<file path="src/rtl/redun_mont_pkg.sv">
`default_nettype none
// ============================================================================
// Package : redun_mont_pkg
// Brief   : Shared sizing constants and FSM state type for the redundant
//           carry normalizer and its carry-propagation step.
// Revision: 1.0  initial release
// ============================================================================
package redun_mont_pkg;

  // Default geometry of the multiplier output bank.
  localparam int DEF_NUM_ELEMENTS = 33;
  localparam int DEF_DSP_BIT_LEN  = 17;
  localparam int DEF_WORD_LEN     = 16;

  // Derived sizes. A redundant coefficient plus the incoming carry fits in
  // DSP_BIT_LEN+1 bits, so the carry out of a step needs
  // DSP_BIT_LEN-WORD_LEN+1 bits and can never overflow that width.
  localparam int CARRY_W   = DEF_DSP_BIT_LEN - DEF_WORD_LEN + 1;
  localparam int NUM_WORDS = 2 * DEF_NUM_ELEMENTS;
  localparam int IDX_W     = $clog2(NUM_WORDS);

  // Normalizer control states.
  typedef enum logic [0:0] {
    IDLE   = 1'b0,
    STREAM = 1'b1
  } state_e;

endpackage : redun_mont_pkg
`default_nettype wire

</file>
<file path="src/rtl/carry_prop_step.sv">
`default_nettype none
// ============================================================================
// Module  : carry_prop_step
// Brief   : One combinational carry-propagation step. Adds the running carry
//           to a redundant coefficient, returning the canonical low word and
//           the carry into the next, more significant coefficient.
// Revision: 1.0  initial release
// ============================================================================
module carry_prop_step
  import redun_mont_pkg::*;
#(
  parameter int DSP_BIT_LEN = DEF_DSP_BIT_LEN,
  parameter int WORD_LEN    = DEF_WORD_LEN
) (
  input  logic [DSP_BIT_LEN-1:0]          i_coef,
  input  logic [DSP_BIT_LEN-WORD_LEN:0]   i_carry,
  output logic [WORD_LEN-1:0]             o_word,
  output logic [DSP_BIT_LEN-WORD_LEN:0]   o_carry_next
);

  localparam int CW = DSP_BIT_LEN - WORD_LEN + 1;

  // One extra bit holds the full coefficient-plus-carry sum.
  logic [DSP_BIT_LEN:0] w_sum;

  assign w_sum        = {1'b0, i_coef} + {{(DSP_BIT_LEN + 1 - CW){1'b0}}, i_carry};
  assign o_word       = w_sum[WORD_LEN-1:0];
  assign o_carry_next = w_sum[DSP_BIT_LEN:WORD_LEN];

endmodule : carry_prop_step
`default_nettype wire

</file>
<file path="src/rtl/redundant_carry_normalizer.sv">
`default_nettype none
// ============================================================================
// Module  : redundant_carry_normalizer
// Brief   : Captures a bank of redundant multiplier coefficients and streams
//           them out LSW first as canonical words over valid/ready, resolving
//           one carry per accepted word. The final carry-out rides with the
//           last word.
// Revision: 1.0  initial release
// ============================================================================
module redundant_carry_normalizer
  import redun_mont_pkg::*;
#(
  parameter int NUM_ELEMENTS = DEF_NUM_ELEMENTS,
  parameter int DSP_BIT_LEN  = DEF_DSP_BIT_LEN,
  parameter int WORD_LEN     = DEF_WORD_LEN
) (
  input  logic                                          i_clk,
  input  logic                                          i_rst_n,
  // Bank input
  input  logic                                          i_val,
  output logic                                          o_rdy,
  input  logic [2*NUM_ELEMENTS-1:0][DSP_BIT_LEN-1:0]    i_dat,
  // Word stream output
  output logic                                          o_val,
  input  logic                                          i_rdy,
  output logic [WORD_LEN-1:0]                           o_word,
  output logic [$clog2(2*NUM_ELEMENTS)-1:0]             o_idx,
  output logic                                          o_sop,
  output logic                                          o_eop,
  output logic [DSP_BIT_LEN-WORD_LEN:0]                 o_carry
);

  localparam int NW = 2 * NUM_ELEMENTS;
  localparam int IW = $clog2(NW);
  localparam int CW = DSP_BIT_LEN - WORD_LEN + 1;
  localparam logic [IW-1:0] LAST_IDX = IW'(NW - 1);

  // --------------------------------------------------------------------------
  // State
  // --------------------------------------------------------------------------
  state_e                             state_q, state_d;
  logic [NW-1:0][DSP_BIT_LEN-1:0]     bank_q,  bank_d;
  logic [IW-1:0]                      idx_q,   idx_d;
  // Carry out of the step currently presented on o_word; it is the carry-in
  // of the next step to be loaded.
  logic [CW-1:0]                      carry_q, carry_d;
  logic [WORD_LEN-1:0]                word_q,  word_d;
  logic                               sop_q,   sop_d;
  logic                               eop_q,   eop_d;
  logic [CW-1:0]                      ocarry_q, ocarry_d;

  // Step datapath
  logic [DSP_BIT_LEN-1:0]             w_coef;
  logic [CW-1:0]                      w_cin;
  logic [WORD_LEN-1:0]                w_step_word;
  logic [CW-1:0]                      w_step_carry;
  logic [IW-1:0]                      w_idx_nxt;
  logic                               w_nxt_is_last;

  // Next index wraps to 0 on the last word so the bank select never leaves
  // the valid coefficient range; the wrapped value is never loaded.
  assign w_idx_nxt     = (idx_q == LAST_IDX) ? '0 : idx_q + 1'b1;
  assign w_nxt_is_last = (w_idx_nxt == LAST_IDX);

  // Single shared carry step: fed from the input port while idle (step 0),
  // from the captured bank while streaming (step idx+1).
  carry_prop_step #(
    .DSP_BIT_LEN (DSP_BIT_LEN),
    .WORD_LEN    (WORD_LEN)
  ) u_step (
    .i_coef       (w_coef),
    .i_carry      (w_cin),
    .o_word       (w_step_word),
    .o_carry_next (w_step_carry)
  );

  // Next-state, operand selection and output-register load decisions.
  always_comb begin
    state_d  = state_q;
    bank_d   = bank_q;
    idx_d    = idx_q;
    carry_d  = carry_q;
    word_d   = word_q;
    sop_d    = sop_q;
    eop_d    = eop_q;
    ocarry_d = ocarry_q;
    w_coef   = i_dat[0];
    w_cin    = '0;

    case (state_q)
      IDLE: begin
        w_coef = i_dat[0];
        w_cin  = '0;
        if (i_val) begin
          bank_d   = i_dat;
          idx_d    = '0;
          word_d   = w_step_word;
          carry_d  = w_step_carry;
          sop_d    = 1'b1;
          eop_d    = (LAST_IDX == '0);
          ocarry_d = (LAST_IDX == '0) ? w_step_carry : '0;
          state_d  = STREAM;
        end
      end

      STREAM: begin
        w_coef = bank_q[w_idx_nxt];
        w_cin  = carry_q;
        // o_val is high throughout STREAM, so i_rdy alone is the handshake.
        if (i_rdy) begin
          if (eop_q) begin
            state_d = IDLE;
          end else begin
            idx_d    = w_idx_nxt;
            word_d   = w_step_word;
            carry_d  = w_step_carry;
            sop_d    = 1'b0;
            eop_d    = w_nxt_is_last;
            ocarry_d = w_nxt_is_last ? w_step_carry : '0;
          end
        end
      end

      default: begin
        state_d = IDLE;
      end
    endcase
  end

  // State, bank and output registers; reset discards any bank in flight.
  always_ff @(posedge i_clk or negedge i_rst_n) begin
    if (!i_rst_n) begin
      state_q  <= IDLE;
      bank_q   <= '0;
      idx_q    <= '0;
      carry_q  <= '0;
      word_q   <= '0;
      sop_q    <= 1'b0;
      eop_q    <= 1'b0;
      ocarry_q <= '0;
    end else begin
      state_q  <= state_d;
      bank_q   <= bank_d;
      idx_q    <= idx_d;
      carry_q  <= carry_d;
      word_q   <= word_d;
      sop_q    <= sop_d;
      eop_q    <= eop_d;
      ocarry_q <= ocarry_d;
    end
  end

  assign o_rdy   = (state_q == IDLE);
  assign o_val   = (state_q == STREAM);
  assign o_word  = word_q;
  assign o_idx   = idx_q;
  assign o_sop   = sop_q;
  assign o_eop   = eop_q;
  assign o_carry = ocarry_q;

endmodule : redundant_carry_normalizer
`default_nettype wire

</file>
<file path="config.mk">
export PLATFORM = ihp-sg13g2
export DESIGN_NAME = redundant_carry_normalizer
export DESIGN_NICKNAME = d
export VERILOG_FILES = /design/src/rtl/redun_mont_pkg.sv /design/src/rtl/carry_prop_step.sv /design/src/rtl/redundant_carry_normalizer.sv
export SDC_FILE = /design/constraint.sdc
export NUM_CORES = 2
export LEC_CHECK = 0
export BUFFER_PORTS_ARGS = -buffer_cell sg13g2_buf_2
export CORE_MARGIN = 20
export CORE_UTILIZATION = 30
export CTS_CLUSTER_SIZE = 6
export DETAILED_ROUTE_END_ITERATION = 8
export GPL_ROUTABILITY_DRIVEN = 1
export PLACE_DENSITY_LB_ADDON = 0.05
export REMOVE_ABC_BUFFERS = 1
export SLEW_MARGIN = 10
export SYNTH_ARGS = -nofsm -noshare
export SYNTH_HDL_FRONTEND = slang
export SYNTH_SLANG_ARGS = --single-unit
export TNS_END_PERCENT = 50
</file>
<file path="constraint.sdc">
create_clock -name i_clk -period 3 [get_ports i_clk]
set_clock_uncertainty 0.05 [all_clocks]
set_input_delay 0.6 -clock i_clk [delete_from_list [all_inputs] [get_ports i_clk]]
set_output_delay 0.6 -clock i_clk [all_outputs]
set_load 0.02 [all_outputs]
</file>
<file path="ihp-sg13g2_excerpts/config.mk">
# Excerpt of ihp-sg13g2/config.mk
# A value set with ?= is a default, which the design's own settings replace.
export DONT_USE_CELLS += \
sg13g2_lgcp_1 \
sg13g2_sighold \
sg13g2_slgcp_1 \
sg13g2_dfrbp_2
export CORE_MARGIN ?= 17.5
export PLACE_DENSITY ?= 0.65
export MIN_ROUTING_LAYER    ?= Metal2
export MAX_ROUTING_LAYER    ?= Metal5
</file>
<file path="ihp-sg13g2_excerpts/tech.lef">
# Excerpt of ihp-sg13g2/lef/sg13g2_tech.lef
LAYER Metal2
  TYPE ROUTING ;
  DIRECTION VERTICAL ;
  PITCH 0.48 ;
  WIDTH 0.20 ;
END Metal2
LAYER Metal3
  TYPE ROUTING ;
  DIRECTION HORIZONTAL ;
  PITCH 0.42 ;
  WIDTH 0.20 ;
END Metal3
LAYER Metal4
  TYPE ROUTING ;
  DIRECTION VERTICAL ;
  PITCH 0.48 ;
  WIDTH 0.20 ;
END Metal4
LAYER Metal5
  TYPE ROUTING ;
  DIRECTION HORIZONTAL ;
  PITCH 0.42 ;
  WIDTH 0.20 ;
END Metal5
# Excerpt of ihp-sg13g2/lef/sg13g2_stdcell.lef
SITE CoreSite
  CLASS CORE ;
  SIZE 0.48 BY 3.78 ;
END CoreSite
</file>
<file path="ihp-sg13g2_excerpts/setRC.tcl">
# Excerpt of ihp-sg13g2/setRC.tcl
# Resistance in kohm and capacitance in pF, per um of wire. Final timing uses extracted values instead.
set_layer_rc -layer Metal2 -resistance 2.53519E-03 -capacitance 1.69121E-04
set_layer_rc -layer Metal3 -resistance 1.54329E-03 -capacitance 1.82832E-04
set_layer_rc -layer Metal4 -resistance 6.31424E-04 -capacitance 1.66454E-04
set_layer_rc -layer Metal5 -resistance 6.84051E-04 -capacitance 8.57431E-05
set_wire_rc -signal -resistance 2.07259E-03 -capacitance 1.73072E-04
set_wire_rc -clock -resistance 2.48603E-03 -capacitance 1.44812E-04
</file>
<file path="ihp-sg13g2_excerpts/cells.lib">
/* An excerpt, not the whole library; the values are those that the flow read. Cells: for some kinds
   of gate, the type with the most total area after synthesis. It also covers part of the worst
   setup path after synthesis. Some of that path's arcs have their delay table, with only the index
   points near the path's slews and loads. Other cells, attributes and tables are omitted. */
/* ihp-sg13g2/lib/sg13g2_stdcell_typ_1p20V_25C.lib */
library (sg13g2_stdcell_typ_1p20V_25C) {
  delay_model : table_lookup;
  capacitive_load_unit (1,pf);
  leakage_power_unit : "1pW";
  time_unit : "1ns";
  voltage_unit : "1V";
  nom_temperature : 25;
  nom_voltage : 1.2;
  operating_conditions (sg13g2_stdcell_typ_1p20V_25C) {
    process : 1;
    temperature : 25;
    voltage : 1.2;
  }
  lu_table_template (TIMING_DELAY_7x7ds1) {
    variable_1 : input_net_transition;
    variable_2 : total_output_net_capacitance;
  }
  cell (sg13g2_buf_8) {
    area : 23.5872;
    pin (X) {
      direction : "output";
      function : "A";
      timing () {
        related_pin : "A";
        timing_sense : positive_unate;
        timing_type : combinational;
        cell_fall (TIMING_DELAY_7x7ds1) {
          index_1 ("0.0186, 0.0966");
          index_2 ("0.001, 0.1872, 0.312");
          values ( \
            "0.0630408, 0.128584, 0.164302", \
            "0.100198, 0.166951, 0.202729" \
          );
        }
      }
    }
    pin (A) {
      direction : "input";
      capacitance : 0.00856578;
    }
  }
  cell (sg13g2_dfrbpq_1) {
    area : 48.9888;
    cell_leakage_power : 510.516;
    pin (Q) {
      direction : "output";
      function : "IQ";
      timing () {
        related_pin : "CLK";
        timing_sense : non_unate;
        timing_type : rising_edge;
        cell_fall (TIMING_DELAY_7x7ds1) {
          index_1 ("0.0186, 0.0966");
          index_2 ("0.001, 0.0234, 0.039");
          values ( \
            "0.154285, 0.209118, 0.243731", \
            "0.191894, 0.246853, 0.281603" \
          );
        }
      }
    }
    pin (CLK) {
      direction : "input";
      capacitance : 0.00276968;
    }
    pin (D) {
      direction : "input";
      capacitance : 0.00141962;
    }
    pin (RESET_B) {
      direction : "input";
      capacitance : 0.00508666;
    }
    ff (IQ,IQN) {
      clear : "RESET_B'";
      clocked_on : "CLK";
      next_state : "D";
    }
  }
  cell (sg13g2_mux2_1) {
    area : 18.144;
    cell_leakage_power : 246.339;
    pin (X) {
      direction : "output";
      function : "(!S*A0)+(S*A1)";
    }
    pin (A0) {
      direction : "input";
      capacitance : 0.00278055;
    }
    pin (A1) {
      direction : "input";
      capacitance : 0.00288461;
    }
    pin (S) {
      direction : "input";
      capacitance : 0.00505031;
    }
  }
  cell (sg13g2_nand2_2) {
    area : 10.8864;
    pin (Y) {
      direction : "output";
      function : "!(A*B)";
      timing () {
        related_pin : "A";
        timing_sense : negative_unate;
        timing_type : combinational;
        cell_rise (TIMING_DELAY_7x7ds1) {
          index_1 ("0.0186, 0.0966, 0.174");
          index_2 ("0.001, 0.0468");
          values ( \
            "0.0204448, 0.0866931", \
            "0.0389719, 0.129352", \
            "0.0479238, 0.162963" \
          );
        }
      }
    }
    pin (A) {
      direction : "input";
      capacitance : 0.00559162;
    }
    pin (B) {
      direction : "input";
      capacitance : 0.00571313;
    }
  }
  cell (sg13g2_nor3_1) {
    area : 9.072;
    pin (Y) {
      direction : "output";
      function : "!(A+B+C)";
      timing () {
        related_pin : "A";
        timing_sense : negative_unate;
        timing_type : combinational;
        cell_rise (TIMING_DELAY_7x7ds1) {
          index_1 ("0.0186, 0.0966");
          index_2 ("0.001, 0.0234");
          values ( \
            "0.0767666, 0.275602", \
            "0.10234, 0.302984" \
          );
        }
      }
    }
    pin (A) {
      direction : "input";
      capacitance : 0.00301098;
    }
    pin (B) {
      direction : "input";
      capacitance : 0.00302226;
    }
    pin (C) {
      direction : "input";
      capacitance : 0.00289876;
    }
  }
  cell (sg13g2_o21ai_1) {
    area : 9.072;
    cell_leakage_power : 126.64;
    pin (Y) {
      direction : "output";
      function : "!((A1+A2)*B1)";
    }
    pin (A1) {
      direction : "input";
      capacitance : 0.00337155;
    }
    pin (A2) {
      direction : "input";
      capacitance : 0.0033406;
    }
    pin (B1) {
      direction : "input";
      capacitance : 0.00320963;
    }
  }
}
</file>
# After elaboration in Yosys (flattened, before gate mapping)
# Index checks and enable logic that the tools add are counted.
# classes
addsub	2
order_cmp	1
eq_ne	5
mux	34
n_bitwise	1
n_reduce_logical	3
# op_table
operator	n
$bmux W17 S7	1
$mux W16	3
$pmux W17 S2	1
$pmux W16 S2	1
$mux W7	4
$add A17 B2 Y18	1
$mux W17	1
$eq A7 B7 Y1 const B	2
$mux W2	7
$pmux W7 S2	1
$pmux W2 S2	3
$mux W1	9
$lt A7 B8 Y1 const B	1
$add A7 B1 Y7 const B	1
$ne A2 B2 Y1 const B	3
$pmux W1 S2	3
$reduce_and A2 Y1	2
$reduce_and A3 Y1	1
$not A1 Y1	1
# totals
reg_bits	1152
input_bits	1126
output_inout_bits	29
wordCells	119

# Depth between registers and ports, before layout
# logic_depth
ltp_word	10
ltp_mapped	20
depth_no_buf	11

# Hierarchy
# A second synthesis with hierarchy kept.
# unflattened
hier_cells	4146
hier_area_um2	100414.5
# by_module_without_submodules
module	instances	cells_each	area_each_um2	seq_area_each_um2
redundant_carry_normalizer	1	4095	99814.0	56435.1
carry_prop_step	1	51	600.6	0.0

# Least setup slack after synthesis
# Ideal clock, no wire load.
# synth_path
path_kind	reg2reg
from	register idx_q[3], in the netlist o_idx[3]
to	register ocarry_q[1], in the netlist o_carry[1]
setup_ns	0.129
arrival_time_ns	2.179
required_time_ns	2.821
slack_ns	0.642
stages_incl_launch_ff	20
path_buffers	8
period_less_slack_ns	2.358
path_cell_list	dfrbpq_1 buf_8 buf_16 nor3_2 buf_8 nand3_1 buf_8 nand2_2 buf_16 buf_16 buf_8 mux4_1 a221oi_1 a22oi_1 a21o_1 buf_4 nor3_1 and3_2 nand4_1 o21ai_1
# synth_between
elab_chain_len	10
elab_cells_between_ends	12
classes_between	add/sub: 2; eq/ne: 2; mux: 8
# synth_lines
element	line_no	text
start: declaration	redundant_carry_normalizer.sv:43	logic [IW-1:0] idx_q, idx_d;
start signal: assignment	redundant_carry_normalizer.sv:144	idx_q <= idx_d;
$add A7 B1 Y7 or $eq A7 B7 Y1 (tied branches)	redundant_carry_normalizer.sv:62	assign w_idx_nxt = (idx_q == LAST_IDX) ? '0 : idx_q + 1'b1;
$mux W7 (*)	redundant_carry_normalizer.sv:62	
$bmux W17 S7	redundant_carry_normalizer.sv:107	w_coef = bank_q[w_idx_nxt];
$mux W17 (implied by the code)	redundant_carry_normalizer.sv:107	
$pmux W17 S2	redundant_carry_normalizer.sv:90	case (state_q)
$add A17 B2 Y18	carry_prop_step.sv:26	assign w_sum = {1'b0, i_coef} + {{(DSP_BIT_LEN + 1 - CW){1'b0}}, i_carry};
$mux W2 (*)	redundant_carry_normalizer.sv:119	ocarry_d = w_nxt_is_last ? w_step_carry : '0;
$mux W2 (*)	redundant_carry_normalizer.sv:111	if (eop_q) begin
$mux W2 (*)	redundant_carry_normalizer.sv:110	if (i_rdy) begin
$pmux W2 S2 (*)	redundant_carry_normalizer.sv:90	
end signal: assignment	redundant_carry_normalizer.sv:149	ocarry_q <= ocarry_d;
end: declaration	redundant_carry_normalizer.sv:50	logic [CW-1:0] ocarry_q, ocarry_d;
# Every way passes the cells marked *; elsewhere a longest branch is shown, timed or not. The select of a mux whose other input is x is not followed.
# A chain may end at the register's enable or synchronous reset.

# Worst setup path in the final report
# layout_path
from	register idx_q[2], in the netlist o_idx[2]
to	register word_q[14], in the netlist o_word[14]
# layout_between
elab_chain_len	9
elab_cells_between_ends	11
classes_between	add/sub: 2; eq/ne: 1; mux: 8
# layout_lines
element	line_no	text
$add A7 B1 Y7 or $eq A7 B7 Y1 (tied branches)	redundant_carry_normalizer.sv:62	
$mux W7 (*)	redundant_carry_normalizer.sv:62	
$bmux W17 S7 (*)	redundant_carry_normalizer.sv:107	
$mux W17 (implied by the code) (*)	redundant_carry_normalizer.sv:107	
$pmux W17 S2 (*)	redundant_carry_normalizer.sv:90	
$add A17 B2 Y18 (*)	carry_prop_step.sv:26	
$mux W16	redundant_carry_normalizer.sv:111	
$mux W16	redundant_carry_normalizer.sv:110	
$pmux W16 S2 (*)	redundant_carry_normalizer.sv:90	
end signal: assignment	redundant_carry_normalizer.sv:146	word_q <= word_d;
end: declaration	redundant_carry_normalizer.sv:47	logic [WORD_LEN-1:0] word_q, word_d;
# Marks and branches as above.

# The excerpt's cells in the synthesized netlist
# synth_cells_by_type
lib_cell	n	total_area_um2
dfrbpq_1	1152	56435.1
mux2_1	1132	20539.0
o21ai_1	383	3474.6
buf_8	126	2972.0
nor3_1	68	616.9
nand2_2	13	141.5
types not in the excerpt (34)	2148	22436.4
total	5022	106615.5

# Slew, load and delay along the worst setup path after synthesis
# Ideal clock, no wire load.
# synth_path_start
path_kind	reg2reg
launch_clock_arrival_ns	0.0000
# synth_arcs
lib_cell	pins	edges	input_slew_ns	fanout	load_pF	arc_delay_ns	out_arrival_ns
dfrbpq_1	CLK -> Q	rise -> fall	0.0000	2	0.0284	0.2112	0.2112
buf_8	A -> X	fall -> fall	0.0936	3	0.0221	0.1063	0.3176
buf_16	A -> X	fall -> fall	0.0264	10	0.0462	0.0749	0.3925
nor3_2	C -> Y	fall -> rise	0.0248	1	0.0087	0.0831	0.4756
buf_8	A -> X	rise -> rise	0.0914	6	0.0196	0.0986	0.5741
nand3_1	C -> Y	rise -> fall	0.0267	1	0.0084	0.1049	0.6790
buf_8	A -> X	fall -> fall	0.0958	4	0.0449	0.1155	0.7945
nand2_2	A -> Y	fall -> rise	0.0345	2	0.0260	0.0631	0.8577
buf_16	A -> X	rise -> rise	0.0674	10	0.0679	0.0929	0.9506
buf_16	A -> X	rise -> rise	0.0328	10	0.0790	0.0783	1.0289
buf_8	A -> X	rise -> rise	0.0340	10	0.0511	0.0830	1.1119
mux4_1	S0 -> X	rise -> fall	0.0392	1	0.0030	0.2123	1.3242
a221oi_1	A2 -> Y	fall -> rise	0.0384	1	0.0031	0.1449	1.4691
a22oi_1	B2 -> Y	rise -> fall	0.1096	1	0.0027	0.0710	1.5401
a21o_1	A1 -> X	fall -> fall	0.0604	1	0.0036	0.1153	1.6554
buf_4	A -> X	fall -> fall	0.0296	5	0.0142	0.0769	1.7323
nor3_1	A -> Y	fall -> rise	0.0264	1	0.0026	0.0934	1.8257
and3_2	C -> X	rise -> rise	0.0767	2	0.0062	0.1576	1.9833
nand4_1	D -> Y	rise -> fall	0.0409	1	0.0032	0.1075	2.0908
o21ai_1	A2 -> Y	fall -> rise	0.0884	1	0.0014	0.0878	2.1786
# synth_path_end
arrival_time_ns	2.1786
required_time_ns	2.8207
slack_ns	0.6421

==> out/results.txt <==
status -> finished, violations left
failing checks -> fanout limit
r2r endpoint -> o_word[14]$_DFFE_PN0P_
pwr dens -> 493 nW/µm²
Core Util, Final -> 37.3%
DRT Pass-1 Iters -> 5
syn avg cell area -> 21.2 µm²
synth warn -> 1
worst setup margin -> 85.3 ps
clock root buffer -> buf_16
MaxCap Viol Count -> 0
I/O Pins -> 1155
first-pass GRT wire length -> 562000 µm
clk buf depth -> 4
die height -> 636 µm
Crit-path slowest cell -> a221oi_1
clock tree from TritonCTS -> done
DP Area -> 120000 µm²
fillers -> 22100
Arr. time, crit path -> 3210 ps
ys flop type -> dfrbpq_1
# Taps -> 0
DRC -> 0
routed vias -> 48700
H-tree levels -> 5
Total GRT Usage -> 13.4%
Setup crit end -> o_word[14]$_DFFE_PN0P_
Crit Path Max Fanout -> 8
P&R area growth vs syn -> 23.8%
Post-DP HPWL -> 366000 µm
Vias per Instance -> 6.87
crit-path cells -> buf_4 > buf_8 > buf_2 > nor2b_2 > buf_8 > buf_1 > nand2_1 > a221oi_1 > nor4_2 > nand4_1 > buf_2 > a221oi_1 > buf_1 > o21ai_1 > and3_2 > nand4_1 > buf_4 > or4_1 > and4_1
Worst Path Required -> 3290 ps
final net count -> 8221
DR iter-0 viols -> 3215
RSZ-0062 raised after global routing -> true
CTS clock-pin slew for the worst setup and hold paths -> 30 ps
final period utilization -> 97.2%
most frequent cells in the layout -> 1391 x buf_2, 1148 x dfrbpq_1, 1130 x mux2_1
crit path launch -> o_idx[2]$_DFFE_PN0P_
worst vdd ir -> 10.1 mV
die footprint -> 405000 µm²
Synth Instances -> 5022
area of the core -> 354000 µm²
fin crit period -> 2910 ps
Sink Count -> 1152
vias in the first global route -> 52300
fmax -> 0.343 GHz
CP Capture Type -> register
LEAKAGE -> 14800 nW
Multi-input gate area -> 42600 µm²
max-fanout violation count -> 1
Yosys top cell area share -> 52.9%
die span in x -> 636 µm
Seq. cell area -> 56400 µm²
Hold-fix buffers, CTS -> 0
register area share after synthesis -> 52.9%
Placed Cells -> 6810
worst hold path class -> register to register
Max Slew Vio Count -> 0
commonest non-fill, non-tap cell in the layout -> buf_2
Synth area leaders -> dfrbpq_1 53%, mux2_1 19%, o21ai_1 3.3%
Least-Margin Pin Slew -> 742 ps
Setup violations, final -> 0
leading area contributor after synthesis -> dfrbpq_1
post-route cell area -> 132000 µm²
routed length per instance -> 61.4 µm
Num CTS Buffers -> 241
Final Power -> 65.1 mW
Setup WS pre-CTS -> -158 ps
Critical Path Max Stage Delay -> 390 ps
Site Rows -> 157
initial antenna violation count -> 41
R2R Setup Slk -> 90 ps
starting density of the core -> 30.2%
Seq cells post-synth -> 1152
number of port buffers -> 1154
Crit Path Category -> register to register
Clk Latency, worst-skew pair -> 460 ps
DRT Wirelength -> 436000 µm
Worst setup SP type -> register
pin count of the biggest net entering global routing -> 17
Final Hold Viols -> 0
reg2reg path depth -> 19
reg2reg start -> o_idx[2]$_DFFE_PN0P_
gr ovfl total -> 0
Post-Syn Area -> 107000 µm²
RePlAce Congestion -> 0.588
Final ANT Viol Nets -> 0
Rel. slew slack -> 70.4%
Layout Cells excl Fill -> 7098
count of cell types in the netlist -> 40
ratio of cells with drive above 1 in the final layout -> 26.8%
[metal layers]
metal   global-route usage, %  share of wire [%]  vias to the layer above  routed length, µm
Metal3                   23.8                 49                     1274             214000
Metal1                      -                  -                    23400                  -
Metal5                 0.0174               0.13                        -                579
Metal4                  0.567                3.3                       55              14400
Metal2                   29.6                 48                    24000             207000
[critical path, delay by kind of cell, from the launching register on]
family	cells	cell delay (ps)
AOI/OAI and AO/OA	3	550
buffers and inverters	8	1050
DFF	1	220
and+or+nand+nor	8	920
[power by group]
part,internal [mW],total (mW),switching [mW]
clock,11.7,17.3,5.65
combinational,8.04,17.8,9.76
sequential,27.8,29.9,2.12
total,47.5,65.1,17.5
[state kept, by name, indices dropped and copies added (netlist names)]
register and flops:
o_carry 2, bank_q 1122, o_eop 1, o_word 16, o_val 1, o_sop 1
o_idx 7, carry_q 2
[cells by family after synthesis]
family          synth area share, %
xor+xnor                      0.259
mux                            20.3
buf+inv                        7.25
simple gates                   10.0
compound gates                 9.27
flops                          52.9
[worst min path at each step]
stage                           from                       to  slack (ps)  cells past startpoint
4_1_cts                        i_rdy          o_val$_DFF_PN0_          70                      2
6_report       o_word[2]$_DFFE_PN0P_    o_word[2]$_DFFE_PN0P_         230                      2
3_5_place_dp   o_word[4]$_DFFE_PN0P_    o_word[4]$_DFFE_PN0P_         230                      2
3_3_place_gp   o_word[2]$_DFFE_PN0P_    o_word[2]$_DFFE_PN0P_         230                      2
2_1_floorplan  bank_q[9]$_DFFE_PN0P_    bank_q[9]$_DFFE_PN0P_         210                      2
5_1_grt                   i_dat[441]  bank_q[441]$_DFFE_PN0P_         100                      3
[cell type report]
class,instances,area share (%)
Timing Repair Buffer,2314,16.2
Clock buffer,241,8.28
Antenna cell,5,0.0206
Sequential cell,1152,42.7
Multi-Input combinational cell,3264,32.3
Inverter,122,0.508
[what timing repair did]
action	CTS	global route
setup endpoints to repair	18	19
setup buffers	15	29
resized for setup	16	101
pin swaps	8	43
[cells in the mapped netlist (88+ instances only)]
cell type,count
buf_4,102
a21oi_1,211
buf_1,164
nand2_1,264
inv_1,118
o21ai_1,383
dfrbpq_1,1152
buf_8,126
nand4_1,88
nor2_1,149
a22oi_1,109
nand2b_1,90
nand3_1,146
a221oi_1,165
mux2_1,1132
[per-stage QoR]
stage          setup TNS, ps  hold WS [ps]
2_1_floorplan              -           212
4_1_cts                    0          72.9
3_3_place_gp           -1190           226
3_5_place_dp           -1800           228
6_report                   0           232
5_1_grt                -41.2          95.3
(Power assumes the default switching activity.)
